==> src/rtl/secded_encoder.sv <==
// SECDED (72,64) transmit-side encoder with a 2-entry elastic output buffer
// and a one-shot fault-injection path for end-to-end ECC exercising.

package SECDED_ECC_pkg;

  // Check bits for the (72,64) code. Data bits occupy the non-power-of-two
  // Hamming positions 3..71 in ascending order. check[6:0] are the Hamming
  // parities at positions 1,2,4,...,64. check[7] is the overall parity
  // across data and check[6:0].
  function automatic logic [7:0] mega_xor(input logic [63:0] data);
    logic [7:0] chk_v;
    logic [6:0] pos_v;
    logic [6:0] di_v;
    chk_v = 8'd0;
    di_v  = 7'd0;
    for (int p = 1; p < 72; p++) begin
      pos_v = p[6:0];
      if ((pos_v & (pos_v - 7'd1)) != 7'd0) begin
        for (int i = 0; i < 7; i++) begin
          if (pos_v[i]) begin
            chk_v[i] = chk_v[i] ^ data[di_v[5:0]];
          end else begin
            chk_v[i] = chk_v[i];
          end
        end
        di_v = di_v + 7'd1;
      end else begin
        di_v = di_v;
      end
    end
    chk_v[7] = ^{chk_v[6:0], data};
    return chk_v;
  endfunction

endpackage

module secded_encoder
  import SECDED_ECC_pkg::*;
#(
  parameter logic INJ_EN = 1'b1
) (
  input  logic        clk,
  input  logic        rst,
  input  logic        in_valid,
  output logic        in_ready,
  input  logic [63:0] in_data,
  output logic        out_valid,
  input  logic        out_ready,
  output logic [71:0] out_data,
  input  logic        inj_arm,
  input  logic [71:0] inj_mask,
  output logic        inj_pending,
  output logic [31:0] enc_count
);

  logic [1:0]  occ_q, occ_d;
  logic [71:0] head_q, head_d;
  logic [71:0] spare_q, spare_d;
  logic        out_valid_q, out_valid_d;
  logic        in_ready_q, in_ready_d;
  logic [31:0] enc_count_q, enc_count_d;
  logic        inj_pending_q, inj_pending_d;
  logic [71:0] inj_mask_q, inj_mask_d;

  logic        accept;
  logic        deliver;
  logic        arm;
  logic [71:0] applied_mask;
  logic [71:0] cw_in;

  // Handshake decode and the (possibly corrupted) codeword for this cycle.
  always_comb begin
    accept  = in_valid && (occ_q != 2'd2);
    deliver = (occ_q != 2'd0) && out_ready;
    arm     = INJ_EN && inj_arm;
    if (arm) begin
      applied_mask = inj_mask;
    end else if (INJ_EN && inj_pending_q) begin
      applied_mask = inj_mask_q;
    end else begin
      applied_mask = 72'd0;
    end
    cw_in = {mega_xor(in_data), in_data} ^ applied_mask;
  end

  // Injection mask bookkeeping: arm stores, first accepted word consumes.
  always_comb begin
    inj_pending_d = inj_pending_q;
    inj_mask_d    = inj_mask_q;
    if (arm && accept) begin
      inj_pending_d = 1'b0;
      inj_mask_d    = inj_mask;
    end else if (arm) begin
      inj_pending_d = 1'b1;
      inj_mask_d    = inj_mask;
    end else if (accept) begin
      inj_pending_d = 1'b0;
    end else begin
      inj_pending_d = inj_pending_q;
    end
    if (!INJ_EN) begin
      inj_pending_d = 1'b0;
      inj_mask_d    = 72'd0;
    end else begin
      inj_mask_d = inj_mask_d;
    end
  end

  // Two-entry buffer: head drives the output, spare holds the second word.
  always_comb begin
    occ_d       = occ_q;
    head_d      = head_q;
    spare_d     = spare_q;
    enc_count_d = enc_count_q;
    case ({accept, deliver})
      2'b10: begin
        if (occ_q == 2'd0) begin
          head_d = cw_in;
        end else begin
          spare_d = cw_in;
        end
        occ_d = occ_q + 2'd1;
      end
      2'b01: begin
        head_d = spare_q;
        occ_d  = occ_q - 2'd1;
      end
      2'b11: begin
        // Only reachable at occupancy 1: the new word replaces the head.
        head_d = cw_in;
      end
      default: begin
        occ_d = occ_q;
      end
    endcase
    if (deliver) begin
      enc_count_d = enc_count_q + 32'd1;
    end else begin
      enc_count_d = enc_count_q;
    end
    out_valid_d = (occ_d != 2'd0);
    in_ready_d  = (occ_d != 2'd2);
  end

  // State registers with synchronous reset.
  always_ff @(posedge clk) begin
    if (rst) begin
      occ_q         <= 2'd0;
      head_q        <= 72'd0;
      spare_q       <= 72'd0;
      out_valid_q   <= 1'b0;
      in_ready_q    <= 1'b1;
      enc_count_q   <= 32'd0;
      inj_pending_q <= 1'b0;
      inj_mask_q    <= 72'd0;
    end else begin
      occ_q         <= occ_d;
      head_q        <= head_d;
      spare_q       <= spare_d;
      out_valid_q   <= out_valid_d;
      in_ready_q    <= in_ready_d;
      enc_count_q   <= enc_count_d;
      inj_pending_q <= inj_pending_d;
      inj_mask_q    <= inj_mask_d;
    end
  end

  assign out_valid   = out_valid_q;
  assign in_ready    = in_ready_q;
  assign out_data    = head_q;
  assign enc_count   = enc_count_q;
  assign inj_pending = inj_pending_q;

endmodule

==> config.mk <==
export PLATFORM = ihp-sg13g2
export DESIGN_NAME = secded_encoder
export DESIGN_NICKNAME = d
export VERILOG_FILES = /design/src/rtl/secded_encoder.sv
export SDC_FILE = /design/constraint.sdc
export NUM_CORES = 1
export LEC_CHECK = 0
export ABC_CLOCK_PERIOD_IN_PS = 2850
export BUFFER_PORTS_ARGS = -buffer_cell sg13g2_buf_2
export CAP_MARGIN = 20
export CORE_AREA = 18 18 243 246
export DETAILED_ROUTE_END_ITERATION = 12
export DIE_AREA = 0 0 261 264
export MAX_ROUTING_LAYER = Metal4
export PLACE_DENSITY = 0.7
export SYNTH_ARGS = -nofsm -noshare
export SYNTH_HDL_FRONTEND = slang
export SYNTH_SLANG_ARGS = --single-unit
==> constraint.sdc <==
create_clock -name clk -period 2.85 [get_ports clk]
set_input_delay 0.57 -clock clk [delete_from_list [all_inputs] [get_ports clk]]
set_output_delay 0.57 -clock clk [all_outputs]
set_load 0.005 [all_outputs]
Word-level counts from Yosys, hierarchy flattened:

Index checks and enable logic that the tools add are counted.

* $add $sub $neg: 3
* equality and inequality tests: 6
* mux-type cells: 9
* bitwise gates (word level): 200
* reduce and logical (&&, ||, !) cells: 13

Operators with widths (number)
* two-way mux 72 bit: 5
* one-hot mux 72 bit (3 select lines): 1
* XOR 1 bit: 198
* XOR 72 bit: 1
* XOR reduction 71 bit: 1
* adder 32 x 1 -> 32 bit, second input constant: 1
* nonzero test 2 bit: 4
* != test 2 bit, second input constant: 3
* == test 2 bit, second input constant: 2
* one-hot mux 2 bit (2 select lines): 1
* AND reduction 2 bit: 2
* logical AND 1 bit: 3
* nonzero test 3 bit: 1
* adder 2 x 1 -> 2 bit, second input constant: 1
* == test 2 x 1 -> 1 bit, second input constant: 1
* logical NOT 2 bit: 1
* two-way mux 1 bit: 2
* OR reduction 2 bit: 1
* subtractor 2 x 1 -> 2 bit, second input constant: 1
* NOT 1 bit: 1

* bits in registers: 253
* input bits: 141
* output and inout bits: 107
* logic and storage cells: 239

Logic depth before layout (Yosys ltp):

* word-level depth: 38
* gate-level depth with buffers: 15
* mapped depth without buffers: 9

Worst setup path after synthesis:

Ideal clock, no wire load.

* path kind: input port to flip-flop
* start: input port out_ready
* end: register enc_count_q[31] (netlist: enc_count[31])
* setup time: 124 ps
* arrival: 2353 ps
* data required time: 2726 ps
* setup slack: 373 ps
* stages: 15
* buffers on the path: 6
* cell sequence: buf_8 -> o21ai_1 -> buf_4 -> nor3_2 -> and4_1 -> buf_2 -> and4_1 -> buf_4 -> and4_1 -> buf_8 -> and4_1 -> buf_2 -> nand4_1 -> or3_1 -> a21oi_2

* longest elaborated chain between the ends: 1

Ends and longest elaborated chain
* start, declared: line 48 `input logic out_ready,`
* logical AND 1 bit: line 74 `deliver = (occ_q != 2'd0) && out_ready;`
* end signal, assigned: line 162 `enc_count_q <= enc_count_d;`
* end, declared: line 61 `logic [31:0] enc_count_q, enc_count_d;`

No other way between the ends.
A chain may end at the register's enable or synchronous reset.

Final worst setup path:

Same ends and word-level chain as after synthesis.

==> results.ini <==
[power]
clock_power_share_pct = 30.2
p_int_uw = 7690
p_sw_uw = 2020
comb_power_share_pct = 16.3
power.leakage_uw = 1.40
sw_frac_of_total_pct = 20.8
power.share.sequential_pct = 53.5
powerDensity_mw_per_mm2 = 313
vdd_drop_max_v = 0.00675

[clock_tree]
ctsHoldBuffers = 0
postCtsSetupRepairBufs = 0
numCtsBuffers = 41
cts-root-buf = buf_8
htreeDepth = 3
clk_pin_slew_ns = 0.03
cts_tree = built
post_cts_resized = 0
clkSinkCount = 253
clk_latency_ns = 0.29
cts_buffer_depth = 3

[finish]
multi_input_area_sq_mm = 0.0115
final_cell_mix = dfrbpq_1, tiehi, buf_2, nand2_1, xnor2_1
fill_cells = 2718
drive_above_1_share_pct = 14.1
register_area_sq_mm = 0.0124
area_growth_pct = 24.4
design_area_sq_mm = 0.0310
final_cells = 2111
n_antenna_cell = 0
nets = 2253

[timing]
finalClockSkew_ns = 0.00749
tns_ns = 0
grt_setup_unrepaired = no
finalHoldViolations = 0
finalSetupViolations = 0
maxSlewViolCount = 0
clock.fmax_ghz = 0.452
period_minus_slack_ns = 2.21
relSlewSlack_pct = 79.6
drv_fanout = 0
worstMarginPinSlew_ns = 0.511
fin_crit_sh_pct = 77.6

[floorplan]
core-area_sq_mm = 0.0509
fp.dieH_microns = 264
dieArea_sq_mm = 0.0689
io_pins = 248
initial_utilization_pct = 48.9
rows = 60
fp.dieW_microns = 261
nWellTaps = 0

[detailed_routing]
drcViolationCount = 0
vias = 11856
drt_wl_total_mm = 56.9
post_drt_via_cell_ratio = 5.62
detail-route-antenna-nets = 0
avgRoutedWirePerCell_microns = 27.0
drt_iter0_markers = 647
firstDrtPassIters = 4

[worst_setup_path]
max_stage_delay_ns = 0.26
cp_num_buf_inv = 1
critPathArrivalTime_ns = 2.38
critPathCaptureType = flip-flop
path_delay_family = simple AND/OR/NAND/NOR gates
start_kind = input pin
crit_slowest_cell = and4_1
cp_max_fo = 7
crit_chain = buf_2 > o21ai_1 > nor3_2 > and4_1 > and4_1 > and4_1 > and4_1 > nand4_1 > or3_1 > a21oi_2
crit_top_cell = and4_1
critPathRequiredTime_ns = 3.02
crit_type = input pin to flip-flop

[place]
place_area_sq_mm = 0.0293
dpl.hpwl_mm = 46.5
place_congestion = 0.716
place_inst = 2069
io_buffers = 247

[global_route]
grt_pass1_vias = 12285
antenna_found_initial = 0
overflow = 0
grt_pass1_wl_mm = 86.2
grt_max_degree = 9
grt_usage_pct = 15.0

[run]
drv_cap = 0

[worst_hold_path]
hp-class = flip-flop to flip-flop

[synthesis]
syn_inst = 1516
ys_warn_count = 1
avgSynthCellArea_sq_um = 16.4
synth-seq-cells = 253
synth_cell_types = 29
synth_flop_cell = dfrbpq_1
seq_area_frac_synth_pct = 49.7
netlist_area_sq_mm = 0.0249

[outcome]
status = finished clean

[final timing paths]
check / startpoint / to / slack (ns) / cells past startpoint
worst max register to register: occ_q[1] / enc_count[31] / 0.67 / 9
worst max-delay path: out_ready / enc_count[31] / 0.64 / 10
worst min-delay path: spare_q[53] / spare_q[53] / 0.30 / 2
worst min register to register: spare_q[53] / spare_q[53] / 0.30 / 2
[sequential cells by signal, summed over array words and instances, names as in the netlist]
name and cells:
inj_pending 1, occ_q 2, out_data 72, inj_mask_q 72
spare_q 72, out_valid 1, in_ready 1, enc_count 32
[synthesized netlist by cell type, drive strengths merged, types with 19 or more instances]
master	instances	share of area, %
a21oi	155	5.7
a221oi	65	3.8
a22oi	73	3.2
buf	126	3.9
dfrbpq	253	50
nand2	231	6.7
nand2b	80	2.9
nor2	100	2.9
nor2b	67	2.4
nor3	67	2.5
o21ai	19	0.69
xnor2	203	12
xor2	36	2.1
[area by class of cell]
cell class | count | share of cell area, %
clock buffer | 42 | 5.44
inverter | 6 | 0.105
multi-input combinational | 1130 | 37.1
sequential | 253 | 40.0
tie | 253 | 5.92
timing repair buffer | 427 | 11.5
[layer usage]
metal	global-route usage, %	vias up	routed length (microns)
Metal3	17.3	237	25800
Metal4	0.489	0	2060
Metal2	26.4	5335	29100
Metal5	-	-	0
Metal1	-	6284	-
[per-stage QoR]
step	setup WS [ns]	total power [uW]	utilization, %	hold WS, ns
2_1_floorplan	0.373	6260	-	0.267
3_3_place_gp	0.371	6780	57.6	0.283
3_5_place_dp	0.346	6810	57.6	0.289
4_1_cts	0.666	9730	60.9	0.296
5_1_grt	0.486	10100	60.9	0.307
6_report	0.637	9720	60.9	0.295
[tightest hold or removal path, stage by stage (launching register included)]
cell and delay, ns:
dfrbpq_1 0.17, nand2_1 0.03, a21oi_1 0.05
[logic make-up (layout without fill, tap and decap cells)]
| family | count (synthesis) | after routing | share of synthesized area, % |
|---|---|---|---|
| buffers and inverters | 132 | 475 | 4.07 |
| AO/OA/AOI/OAI | 312 | 312 | 13.3 |
| multiplexers | 1 | 1 | 0.0728 |
| flip-flops | 253 | 253 | 49.7 |
| AND/OR/NAND/NOR | 578 | 578 | 18.9 |
| other | 1 | 253 | 0.0291 |
| XOR/XNOR | 239 | 239 | 13.9 |
[power groups by stage]
stage / clock network, uW / registers [uW] / logic, uW
floorplan: 0 / 5210 / 1040
global placement: 0 / 5240 / 1550
detailed placement: 0 / 5240 / 1570
CTS: 2950 / 5210 / 1580
global route: 3090 / 5220 / 1750
finish: 2930 / 5200 / 1580
No activity file was read; power rests on OpenSTA's default activity.
